$ cat src/rtl/instr_fetch_unit.sv
// ----------------------------------------------------------------------------
// instr_fetch_unit
//
// Fetch stage in front of main_decoder. Owns the PC and issues word reads to
// instruction memory, with at most one read outstanding. Returned words go into
// a 2-entry FIFO, and the FIFO head is presented to decode as {pc, instr, op}.
// A branch/jump redirect flushes the buffered words and any in-flight word.
//
// Optional feature (compile-time macro):
//   ILLEGAL_OP_CHECK_EN - when defined, instr_illegal flags a valid head whose
//                         opcode is outside {lw, sw, R-type, beq, addi}.
//                         When undefined, instr_illegal is tied 0.
//
// Parameters:
//   XLEN     - PC / address / instruction width
//   RESET_PC - PC loaded on reset
//   PC_STEP  - byte increment per sequential fetch
//
// Ports:
//   clk, reset       - rising-edge clock, asynchronous active-high reset
//   imem_req_*       - request channel (valid/ready, word-aligned address)
//   imem_rsp_*       - in-order response channel (valid only, no backpressure)
//   redirect_*       - taken branch/jump target from execute
//   instr_valid/ready- handshake with decode on the FIFO head
//   instr_data/pc/op - FIFO head word, its PC, and its opcode field
//   instr_illegal    - head opcode unsupported (feature-dependent)
// ----------------------------------------------------------------------------
module instr_fetch_unit #(
    parameter int              XLEN     = 32,
    parameter logic [XLEN-1:0] RESET_PC = '0,
    parameter int              PC_STEP  = 4
) (
    input  logic            clk,
    input  logic            reset,
    output logic            imem_req_valid,
    input  logic            imem_req_ready,
    output logic [XLEN-1:0] imem_req_addr,
    input  logic            imem_rsp_valid,
    input  logic [XLEN-1:0] imem_rsp_data,
    input  logic            redirect_valid,
    input  logic [XLEN-1:0] redirect_pc,
    output logic            instr_valid,
    input  logic            instr_ready,
    output logic [XLEN-1:0] instr_data,
    output logic [XLEN-1:0] instr_pc,
    output logic [6:0]      instr_op,
    output logic            instr_illegal
);

    typedef enum logic {
        S_IDLE = 1'b0,
        S_WAIT = 1'b1
    } state_t;

    localparam logic [XLEN-1:0] STEP       = XLEN'(PC_STEP);
    localparam logic [XLEN-1:0] ALIGN_MASK = ~XLEN'(3);

    state_t          state_q;
    logic [XLEN-1:0] pc_q;
    logic [XLEN-1:0] fetch_pc_q;   // address of the outstanding request
    logic            drop_q;       // outstanding response belongs to a flushed path
    logic            req_valid_q;

    logic [XLEN-1:0] fifo_data_q [2];
    logic [XLEN-1:0] fifo_pc_q   [2];
    logic            rd_ptr_q;
    logic            wr_ptr_q;
    logic [1:0]      count_q;

    logic            accept;
    logic            push;
    logic            pop;
    logic [1:0]      count_d;

    // A redirect withdraws the pending request and hides the head in the same
    // cycle, so neither an accept nor a pop can slip through on the old path.
    assign imem_req_valid = req_valid_q && !redirect_valid;
    assign imem_req_addr  = pc_q & ALIGN_MASK;
    assign instr_valid    = (count_q != 2'd0) && !redirect_valid;
    assign instr_data     = fifo_data_q[rd_ptr_q];
    assign instr_pc       = fifo_pc_q[rd_ptr_q];
    assign instr_op       = instr_data[6:0];

    always_comb begin
        accept  = imem_req_valid && imem_req_ready;
        push    = (state_q == S_WAIT) && imem_rsp_valid && !drop_q && !redirect_valid;
        pop     = instr_valid && instr_ready;
        count_d = count_q + 2'(push) - 2'(pop);
    end

    always_ff @(posedge clk or posedge reset) begin
        if (reset) begin
            state_q     <= S_IDLE;
            pc_q        <= RESET_PC;
            fetch_pc_q  <= '0;
            drop_q      <= 1'b0;
            req_valid_q <= 1'b0;
            rd_ptr_q    <= 1'b0;
            wr_ptr_q    <= 1'b0;
            count_q     <= 2'd0;
            for (int i = 0; i < 2; i++) begin
                fifo_data_q[i] <= '0;
                fifo_pc_q[i]   <= '0;
            end
        end else if (redirect_valid) begin
            pc_q     <= redirect_pc & ALIGN_MASK;
            rd_ptr_q <= 1'b0;
            wr_ptr_q <= 1'b0;
            count_q  <= 2'd0;
            if (state_q == S_WAIT && !imem_rsp_valid) begin
                // Old-path response still owed by memory: swallow it when it
                // arrives, then fetch from the new PC.
                drop_q      <= 1'b1;
                req_valid_q <= 1'b0;
            end else begin
                // Idle, or the owed response arrives now and is discarded.
                state_q     <= S_IDLE;
                drop_q      <= 1'b0;
                req_valid_q <= 1'b1;
            end
        end else begin
            case (state_q)
                S_IDLE: begin
                    if (accept) begin
                        state_q     <= S_WAIT;
                        pc_q        <= pc_q + STEP;
                        fetch_pc_q  <= imem_req_addr;
                        req_valid_q <= 1'b0;
                    end else begin
                        // Only issue when a FIFO slot is free; that reservation
                        // is what keeps the later push from overflowing.
                        req_valid_q <= (count_d != 2'd2);
                    end
                end
                S_WAIT: begin
                    if (imem_rsp_valid) begin
                        state_q     <= S_IDLE;
                        drop_q      <= 1'b0;
                        req_valid_q <= (count_d != 2'd2);
                    end
                end
                default: begin
                    state_q     <= S_IDLE;
                    req_valid_q <= 1'b0;
                end
            endcase

            if (push) begin
                fifo_data_q[wr_ptr_q] <= imem_rsp_data;
                fifo_pc_q[wr_ptr_q]   <= fetch_pc_q;
                wr_ptr_q              <= ~wr_ptr_q;
            end
            if (pop) begin
                rd_ptr_q <= ~rd_ptr_q;
            end
            count_q <= count_d;
        end
    end

`ifdef ILLEGAL_OP_CHECK_EN
    logic op_legal;

    always_comb begin
        op_legal = 1'b0;
        case (instr_op)
            7'b0000011,          // lw
            7'b0100011,          // sw
            7'b0110011,          // R-type
            7'b1100011,          // beq
            7'b0010011: op_legal = 1'b1;  // addi
            default:    op_legal = 1'b0;
        endcase
    end

    // Flag only; fetch keeps going and decode/trap decides what to do.
    assign instr_illegal = instr_valid && !op_legal;
`else
    assign instr_illegal = 1'b0;
`endif

endmodule

$ cat config.mk
export PLATFORM = asap7
export DESIGN_NAME = instr_fetch_unit
export DESIGN_NICKNAME = d
export VERILOG_FILES = /design/src/rtl/instr_fetch_unit.sv
export SDC_FILE = /design/constraint.sdc
export NUM_CORES = 1
export LEC_CHECK = 0
export BUFFER_PORTS_ARGS = -buffer_cell BUFx4_ASAP7_75t_R
export CAP_MARGIN = 30
export CORE_MARGIN = 2
export CORE_UTILIZATION = 45
export CORNER = BC
export DETAILED_ROUTE_END_ITERATION = 7
export PLACE_DENSITY = 0.7
export SYNTH_ARGS = -nofsm -noshare
export SYNTH_HDL_FRONTEND = slang
export SYNTH_SLANG_ARGS = --single-unit
$ cat constraint.sdc
# times in ps, capacitances in fF
create_clock -name clk -period 370 [get_ports clk]
set_input_delay 37 -clock clk [delete_from_list [all_inputs] [get_ports clk]]
set_output_delay 37 -clock clk [all_outputs]
set_load 0.5 [all_outputs]
Word-level counts from Yosys, hierarchy flattened
Cells that the tools add are included.

storage, ports and cells
  flip-flop bits (word level) = 197
  latch bits = 0
  memory bits (writable) = 0
  ROM bits = 0
  output and inout bits = 106
  memories = 0

operators by class
  add/sub/neg operators = 3
  multiply operators = 0
  divide/modulo/power cells = 0
  order comparisons = 3
  eq/ne operators = 4
  shifts and indexed selects = 0
  multiplexer cells = 32
  bitwise logic cells = 6
  reductions and logical operators = 22

operators with widths
  cell                                                                           number
  32-bit two-way mux                                                             10
  64-bit bitwise mux                                                             2
  32-bit by 3-bit adder with 32-bit output (second input constant)               1
  32-bit demux with 1-bit select                                                 1
  1-bit two-way mux                                                              16
  2-bit nonzero test                                                             6
  1-bit logical AND                                                              9
  2-bit inequality test (second input constant)                                  3
  2-bit AND reduction                                                            3
  2-bit greater-or-equal comparator (second input constant)                      2
  1-bit inverter                                                                 4
  1-bit inverter with 2-bit output                                               2
  1-bit one-hot mux with 2 select lines                                          2
  1-bit logical NOT                                                              3
  3-bit inequality test (second input constant)                                  1
  3-bit AND reduction                                                            1
  2-bit by 1-bit adder with 2-bit output                                         1
  2-bit by 1-bit less-than comparator with 1-bit output (second input constant)  1
  2-bit two-way mux                                                              1
  2-bit by 1-bit subtractor with 2-bit output                                    1

Logic depth before layout (Yosys ltp)
Gate-level depths: netlist (run 1).

  depth after elaboration = 9
  mapped depth = 8
  mapped depth without buffers = 5

Worst setup path before layout (run 1)
OpenSTA, ideal clock, no wires.

  kind = reg-to-reg
  from = reg pc_q[2]
  to = reg pc_q[31]
  arrival time = 204.0 ps
  data required time = 355.4 ps
  slack = 151.3 ps
  cell stages (with the launch flop) = 7
  path buffers = 1
  period minus slack after synthesis = 218.7 ps
  cells stage by stage = DFFASRHQNx1 > OR5x1 > OR4x2 > BUFx6f > NOR2x1 > AND5x1 > OR3x1

between the ends
  longest elaborated chain between the ends = 4

ends and longest elaborated chain
  element                                   line  text
  start: declaration                        59    logic [XLEN-1:0] pc_q;
  start signal: assignment                  106   pc_q <= redirect_pc & ALIGN_MASK;
  start signal: assignment                  126   pc_q <= pc_q + STEP;
  32-bit by 3-bit adder with 32-bit output  126
  32-bit two-way mux                        124   if (accept) begin
  32-bit two-way mux                        122   case (state_q)
  32-bit two-way mux                        105   end else if (redirect_valid) begin

No other way between the ends. The select of a mux whose other input is x is not followed.
A chain may end at the register's enable or synchronous reset.

Worst setup path in the final report (run 1)
  from = reg rd_ptr_q
  to = out instr_data[12]

between the ends
  longest elaborated chain between the ends = 4

ends and longest elaborated chain
  element                                                 line  text
  start: declaration                                      66    logic rd_ptr_q;
  start signal: assignment                                154   rd_ptr_q <= ~rd_ptr_q;
  1-bit inverter with 2-bit output (not written as such)  80    assign instr_data = fifo_data_q[rd_ptr_q];
  32-bit two-way mux (not written as such) (3 in series)  80
  end: declaration                                        44    output logic [XLEN-1:0] instr_data,

No other way between the ends. The select of a mux whose other input is x is not followed.

==> impl_metrics.toml, run 1 <==
[route]
wl_per_cell_um = 2.080
antenna_left = 0
via_per_inst = 6.813
vias = 10250
initialDrtViolationCount = 270
drc = 0
dr.pass1.iters = 4
wl_mm = 3.128

[power_and_ir_drop]
peakVddDrop_mv = 4.663
p_leak_nw = 93.41
finalPower_mw = 3.018
pwr_density_cell_mw_per_mm2 = 16940

[setup_path]
critPathMaxStageDelay_ps = 46
worstPathRequired_ps = 333
startpoint_type = "flip-flop"
crit_type = "flip-flop to output port"
cp.buffers_inverters = 2
crit_arrival_ps = 238
critPathMaxFanout = 82
path_delay_family = "buffers and inverters"
critPathCaptureType = "output port"
cp_slowest_cell = "DFFASRHQNx1"
path_cells = "BUFx6f -> NAND2x1 -> OA21x2 -> BUFx4"

[cts]
ctsResizeCount = 0
root_buffer = "BUFx4"
clock-sinks = 191
clkTransAtPathRegs_ps = 15
cts_buffer_depth = 2
cts_made_buffers = 17
cts.htree.levels = 4
insertion_delay_ps = 65
cts_tree = "built"

[yosys]
ys_ff_latch = 191
synthDistinctLibCells = 27
synth_area_sq_um = 141.5
synth_xor_xnor_area_share = 0.009065
syn_avg_cell_area_sq_um = 0.1456
yosys_warnings = 1
synth_cells = 972
synth-seq-area-share = 0.5115
async_reset_ff_frac = 1.000
ys.flop_type = "DFFASRHQNx1"
synth-compound-area-share = 0.2232
synth_fa_ha_area_frac = 0
synth_comb_area_leader = "compound AO/OA/AOI/OAI gates"
yosys.area_share.simple = 0.1826

[die]
start_util = 0.4567
core-area_sq_um = 309.9
fp.dieH_um = 21.74
die_width_um = 21.74
ios = 176
design.die.area_sq_um = 472.4
rows = 65

[timing]
hold_violations = 0
max_slew_margin = 0.4630
drv_slew = 0
grt_setup_unrepaired = "no"
fin_crit_sh = 0.7427
fmax_mhz = 3639
setup_viol_count_final = 0
final.setup.tns_ps = 0
period_minus_slack_ps = 274.8
skew_ps = 4.458
worst_pin_slew_ps = 171.8

[finish]
syn2layout_area_growth_pct = 25.88
stdcell_area_sq_um = 178.2
post-route-util = 0.5749
diodes = 0
layout.nets = 1431
drive_above_1_share = 0.4192

[grt]
grt_max_degree = 93
grt_pass1_wl_mm = 4.951
grt-ovfl-total = 0
grt_pass1_vias = 9165
grt_usage = 0.07964

[hold_path]
hp-class = "input pin to flip-flop"

[placement]
io_buffers = 168
globalplace.congestion = 0.5545
dpl-instance-area_sq_um = 166.7
hpwlAfterDp_mm = 2.122

[run]
drv_cap = 0

[outcome]
status = "complete, no violations"
## sequential cells by signal, summed over array words and instances, names as in the netlist
name,cells
wr_ptr_q,1
pc_q,30
fifo_data_q,64
state_q,1
rd_ptr_q,1
count_q,2
drop_q,1
fetch_pc_q,30
fifo_pc_q,60
req_valid_q,1
## worst reg2reg max path, stage delays in order, from the launching register on
cell         delay [ps]
DFFASRHQNx1          61
INVx1                26
AND3x1               32
AND3x2               24
BUFx6f               35
OA21x2               77
## worst paths after layout
kind / startpoint / endpoint / slack, ps / cells after the start
max: rd_ptr_q$_DFFE_PP0P_ / instr_data[12] / 95 / 4
max in group asynchronous: reset / fifo_pc_q[37]$_DFFE_PP0P_ / 235 / 5
max reg2reg: state_q$_DFFE_PP0P_ / fifo_pc_q[23]$_DFFE_PP0P_ / 101 / 5
min: imem_rsp_data[14] / fifo_data_q[46]$_DFFE_PP0P_ / 3 / 3
min reg2reg: fifo_pc_q[54]$_DFFE_PP0P_ / fifo_pc_q[54]$_DFFE_PP0P_ / 40 / 1
min in group asynchronous: reset / fifo_pc_q[28]$_DFFE_PP0P_ / 13 / 4
## where the power goes
group / internal, mW / switching, mW
Sequential: 1.11 / 0.202
Combinational: 0.699 / 0.391
Clock: 0.290 / 0.330
Total: 2.09 / 0.924
## stage by stage
step	hold slack (ps)	instances	setup slack, ps
final	3.168	1504	95.18
after global routing	0.09126	1504	88.19
after global placement	39.27	1400	109.0
after floorplan	38.37	1166	151.3
after CTS	0.06282	1492	102.2
after detailed placement	39.74	1400	109.0
## repair_timing
item                                   in CTS  in global routing
hold buffers                               60                 12
endpoints found under the hold margin     113                 14
setup buffers                               0                  0
## cell type report
class | count | area, sq um
Multi-Input combinational cell | 594 | 58.76
Tap cell | 130 | 3.791
Clock buffer | 18 | 3.441
Fill cell | 1648 | 131.7
Inverter | 111 | 4.899
Sequential cell | 191 | 72.40
Timing Repair Buffer | 250 | 23.56
Tie cell | 196 | 8.573
Clock inverter | 14 | 2.741
## metal layers
| metal | routed length (um) | track usage | share of wire |
|---|---|---|---|
| M2 | 1226 | 0.1924 | 0.39 |
| M3 | 1438 | 0.1467 | 0.46 |
| M4 | 356 | 0.03155 | 0.11 |
| M5 | 107 | 0.02145 | 0.034 |
| M6 | 0 | 0 | 0 |
| M7 | 0 | 0 | 0 |
## logic make-up (layout without fill, tap and decap cells)
| kind of cell | Yosys count | after routing |
|---|---|---|
| buffers and inverters | 185 | 393 |
| AND/OR/NAND/NOR | 291 | 291 |
| XOR/XNOR | 8 | 8 |
| flip-flops | 191 | 191 |
| other | 2 | 196 |
| AO/OA/AOI/OAI | 295 | 295 |
## synth_stat cells (7+ instances only)
library cell	n	area, sq um
AO21x1	29	2.537
AO32x1	7	0.8165
OR2x2	36	3.149
BUFx2	73	5.322
AND2x2	53	4.636
NOR2x1	12	1.050
AND3x1	7	0.6124
DFFASRHQNx1	191	72.40
INVx1	111	4.855
XNOR2x2	7	1.123
OR3x1	22	1.925
OA21x2	184	18.78
AOI21x1	47	5.482
NAND2x1	141	12.33
AO221x1	14	2.041
OR4x1	8	0.8165
## cell usage in the layout, fill, tap and decap left out, drive strengths merged
cell	instances
BUF	268
DFFASRHQN	191
TIEHI	191
OA21	184
NAND2	141
INV	119
AND2	53
AOI21	47
OR2	36
AO21	29
OR3	22
AO221	14
NOR2	12
OR4	9
XNOR2	7
AO32	7
AND3	7
CKINVDC	6
OA211	5
AO22	5
AND4	5
TIELO	5
AO222	4
AND5	3
OR5	3
XOR2	1
Power figures use the tool's default switching activity.
==> inputs of run 2 (changes only) <==
Settings changed: PLACE_DENSITY 0.7 to 0.67.
Clock period 370 ps to 285 ps, I/O delays scaled along.
==> run 2 against run 1 <==
  * Worst setup slack got worse by 67 ps
  * Clock-buffer cell count increased by 3
  * Critical path depth unchanged
  * Final area increased by 2.5%
  * Via count increased by 1.6%
  * Critical path type unchanged
  * Sequential cell count unchanged
  * Critical endpoint is now instr_data[22]
==> impl_metrics.toml, run 2 (synthesis results as in run 1) <==
[outcome]
status = "complete, no violations"

[placement]
io_buffers = 168
hpwlAfterDp_mm = 2.226
globalplace.congestion = 0.5472

[die]
fp.dieH_um = 21.74
ios = 176
design.die.area_sq_um = 472.4
die_width_um = 21.74
rows = 65
start_util = 0.4567
core-area_sq_um = 309.9

[setup_path]
r2r_cells = 5
crit_type = "flip-flop to output port"
cp-startpoint = "rd_ptr_q$_DFFE_PP0P_"
worstPathRequired_ps = 257
crit_arrival_ps = 228
reg2reg_from = "pc_q[5]$_DFFE_PP0P_"
critPathMaxFanout = 104
startpoint_type = "flip-flop"
critPathCaptureType = "output port"

[grt]
grt_pass1_wl_mm = 5.074
grt_usage = 0.08144
grt_pass1_vias = 9418
grt-ovfl-total = 0
grt_max_degree = 105

[timing]
drv_slew = 0
skew_ps = 6.111
worst_pin_slew_ps = 172.7
setup_viol_count_final = 0
period_minus_slack_ps = 256.8
max_slew_margin = 0.4603
grt_setup_unrepaired = "no"
fin_crit_sh = 0.9010
final.setup.tns_ps = 0
fmax_mhz = 3894
hold_violations = 0

[route]
drc = 0
dr.pass1.iters = 4
wl_per_cell_um = 2.035
antenna_left = 0
wl_mm = 3.178
initialDrtViolationCount = 266
via_per_inst = 6.666
vias = 10410

[finish]
syn2layout_area_growth_pct = 28.98
layout.nets = 1490
top_regs = "fifo_data_q: 64 flops, fifo_pc_q: 60 flops"
seq_area_sq_um = 72.40
drive_above_1_share = 0.4434
n_fill_cell = 1660
multiInputGateArea_sq_um = 58.82
diodes = 0
final_cell_mix = "DFFASRHQNx1, TIEHIx1, OA21x2"
largest_register_ff_count = 64
top_register = "fifo_data_q"

[cts]
root_buffer = "BUFx4"
cts_made_buffers = 17
postCtsSetupBuffers = 0
cts_tree = "built"
clkTransAtPathRegs_ps = 16
cts_buffer_depth = 2
cts.htree.levels = 4
clock-sinks = 191
insertion_delay_ps = 65

[power_and_ir_drop]
peakVddDrop_mv = 5.609
p_leak_nw = 98.76
pwr_density_cell_mw_per_mm2 = 21700
finalPower_mw = 3.962

[run]
drv_cap = 0

[hold_path]
hp-class = "input pin to flip-flop"
hold_depth = 4
hp-start = "redirect_pc[18]"
## run 2: cell type report
type                       count  share of cell area
tap                          130             0.02077
inverter                     111             0.02683
multi-input combinational    594              0.3222
clock inverter                10            0.006150
sequential                   191              0.3966
timing repair buffer         309              0.1576
tie                          196             0.04696
clock buffer                  21             0.02292
## run 2: layer usage
metal  track usage  vias up  wire [um]
M1               -     3873          -
M2          0.1929     5838       1261
M3          0.1553      598       1493
M4         0.03123      103        326
M5         0.02011        0         96
M6               0        0          0
M7               0        -          0
## run 2: timing repair
action / CTS / global route
hold endpoints to repair: 125 / 3
gates resized for setup: 0 / 1
endpoints found under the setup margin: 0 / 45
hold buffers: 114 / 3
## run 2: worst max-delay path: stages, from the launching register on
cell,delay [ps]
DFFASRHQNx1,51
BUFx24,32
NAND2x1,23
OA21x2,19
BUFx4,17
## run 2: metrics by stage
stage | hold slack, ps | setup slack [ps] | cell area [sq um] | utilization | cells
after floorplan | 31.88 | 66.34 | 150.0 | - | 1166
after global placement | 39.16 | 45.66 | 168.7 | 0.5442 | 1414
after detailed placement | 39.81 | 44.41 | 168.7 | 0.5442 | 1414
after CTS | 0.1217 | 27.05 | 182.3 | 0.5882 | 1559
after global routing | 0.6945 | 17.63 | 182.6 | 0.5891 | 1562
final | 4.085 | 28.21 | 182.6 | 0.5891 | 1562
## run 2: worst paths after layout
path	end	slack, ps
max reg2reg	pc_q[27]$_DFFE_PP0P_	39
min	pc_q[18]$_DFFE_PP0P_	4
max	instr_data[22]	28
max in group asynchronous	fetch_pc_q[7]$_DFFE_PP0P_	165
min reg2reg	fifo_pc_q[63]$_DFFE_PP0P_	40
min in group asynchronous	fifo_data_q[6]$_DFFE_PP0P_	10
## run 2: power by group
part | leakage [nW] | switching, mW | internal, mW | total, mW
clock | 4.67 | 0.391 | 0.433 | 0.824
sequential | 22.4 | 0.264 | 1.43 | 1.70
combinational | 71.7 | 0.514 | 0.925 | 1.44
total | 98.8 | 1.17 | 2.79 | 3.96
==> inputs of run 3 (changes only) <==
Settings changed: PLACE_DENSITY 0.67 to 0.7.
Clock period 285 ps to 226 ps, I/O delays scaled along.
==> run 3 against run 2 <==
  * The flow now finishes with violations (negative setup slack)
  * Final cell count rose by 4.5%
  * Final area rose by 4.9%
  * Via count rose by 4.3%
  * Worst setup slack got worse by 31 ps
  * Routed wire length rose by 8.9%
  * Critical path type unchanged
  * Highest routed layer unchanged
==> impl_metrics.toml, run 3 (synthesis results as in run 1) <==
[outcome]
status = "complete, but fails checks"
violations = "negative setup slack"

[die]
ios = 176
fp.dieH_um = 21.74
die_width_um = 21.74
rows = 65
core-area_sq_um = 309.9
start_util = 0.4567
design.die.area_sq_um = 472.4

[power_and_ir_drop]
pwr_density_cell_mw_per_mm2 = 26850
switching_share = 0.3056
peakVddDrop_mv = 7.275
internal_power_mw = 3.572
p_switching_mw = 1.572
finalPower_mw = 5.145
pwr-share-clk = 0.203
combPwrFrac = 0.380
p_leak_nw = 108.5
seqPwrFrac = 0.417

[run]
drv_cap = 0

[grt]
grt_max_degree = 53
grt_pass1_vias = 9895
grt_pass1_wl_mm = 5.424
grt-ovfl-total = 0
grt_usage = 0.08779

[timing]
hold_violations = 0
grt_setup_unrepaired = "yes"
fin_crit_sh = 1.013
worst_pin_slew_ps = 77.14
whs_ps = 3.635
period_minus_slack_ps = 229.0
skew_ps = 5.115
fmax_mhz = 4366
setup_viol_count_final = 42
drv_slew = 0
final.setup.tns_ps = -65.88
max_slew_margin = 0.7589
setup_slack_ps = -3.029

[finish]
post-route-util = 0.6182
n_fill_cell = 1616
largest_register_ff_count = 64
layout.nets = 1560
syn2layout_area_growth_pct = 35.35
final_cell_mix = "DFFASRHQNx1, TIEHIx1, OA21x2"
fin_cells = 1633
diodes = 0
stdcell_area_sq_um = 191.6
drive_above_1_share = 0.4750
top_regs = "fifo_data_q: 64 flops, fifo_pc_q: 60 flops"
top_register = "fifo_data_q"

[setup_path]
critPathMaxFanout = 5
crit_arrival_ps = 206
critPathCaptureType = "output port"
crit_type = "flip-flop to output port"
worstPathRequired_ps = 203
startpoint_type = "flip-flop"
r2r_cells = 5

[cts]
cts_buffer_depth = 2
cts_tree = "built"
cts_made_buffers = 17
clkTransAtPathRegs_ps = 18
root_buffer = "BUFx4"
insertion_delay_ps = 66
clock-sinks = 191
cts.htree.levels = 4

[route]
via_per_inst = 6.652
drc = 0
vias = 10860
antenna_left = 0
wl_mm = 3.461
dr.pass1.iters = 4
initialDrtViolationCount = 292
wl_per_cell_um = 2.119

[placement]
io_buffers = 168
globalplace.congestion = 0.5514
hpwlAfterDp_mm = 2.234
dp.cells = 1424
pre_cts_slack_ps = -7.469
dpl-instance-area_sq_um = 169.6

[hold_path]
hp-class = "input pin to flip-flop"
hold_depth = 4
==> run 3: critical path, stage by stage (launching register included) <==
cell         delay [ps]
DFFASRHQNx1          43
BUFx3                19
BUFx6f               15
BUFx10               19
NAND2x1               9
OA21x2               17
BUFx4                17
==> run 3: cell type report <==
cell class	count	area, sq um	area share
Clock buffer	19	3.674	0.01918
Multi-Input combinational cell	595	59.40	0.3100
Sequential cell	191	72.40	0.3779
Inverter	111	4.899	0.02557
Tap cell	130	3.791	0.01979
Timing Repair Buffer	378	35.93	0.1875
Clock inverter	13	2.916	0.01522
Tie cell	196	8.573	0.04475
==> run 3: power groups by stage <==
stage | Combinational [mW] | Clock (mW) | Sequential (mW)
floorplan | 1.20 | 0 | 2.14
global placement | 1.80 | 0 | 2.16
detailed placement | 1.80 | 0 | 2.17
CTS | 1.93 | 1.06 | 2.14
global route | 2.06 | 1.10 | 2.17
finish | 1.96 | 1.05 | 2.14
==> run 3: worst paths after layout <==
kind	slack, ps	from	to
setup / recovery	-3	rd_ptr_q$_DFFE_PP0P_	instr_data[18]
hold / removal	4	redirect_pc[24]	pc_q[24]$_DFFE_PP0P_
hold reg to reg	40	fifo_pc_q[57]$_DFFE_PP0P_	fifo_pc_q[57]$_DFFE_PP0P_
min in group asynchronous	10	reset	fetch_pc_q[23]$_DFFE_PP0P_
max in group asynchronous	152	reset	pc_q[19]$_DFFE_PP0P_
setup reg to reg	2	pc_q[5]$_DFFE_PP0P_	pc_q[27]$_DFFE_PP0P_
==> run 3: repair_timing <==
item,CTS,global route
setup buffers,6,1
hold buffers,149,12
gates resized for setup,9,26
hold endpoints to repair,128,12
setup endpoints to repair,79,81
cloned,8,1
pin swaps,1,7
==> run 3: layer usage <==
layer | wire length [um] | up-vias | share of wire | track usage
M3 | 1681 | 661 | 0.49 | 0.1745
M2 | 1287 | 6083 | 0.37 | 0.2000
M7 | 0 | - | 0 | 0
M1 | - | 4017 | - | -
M6 | 0 | 0 | 0 | 0
M4 | 397 | 101 | 0.11 | 0.03561
M5 | 95 | 0 | 0.027 | 0.01893
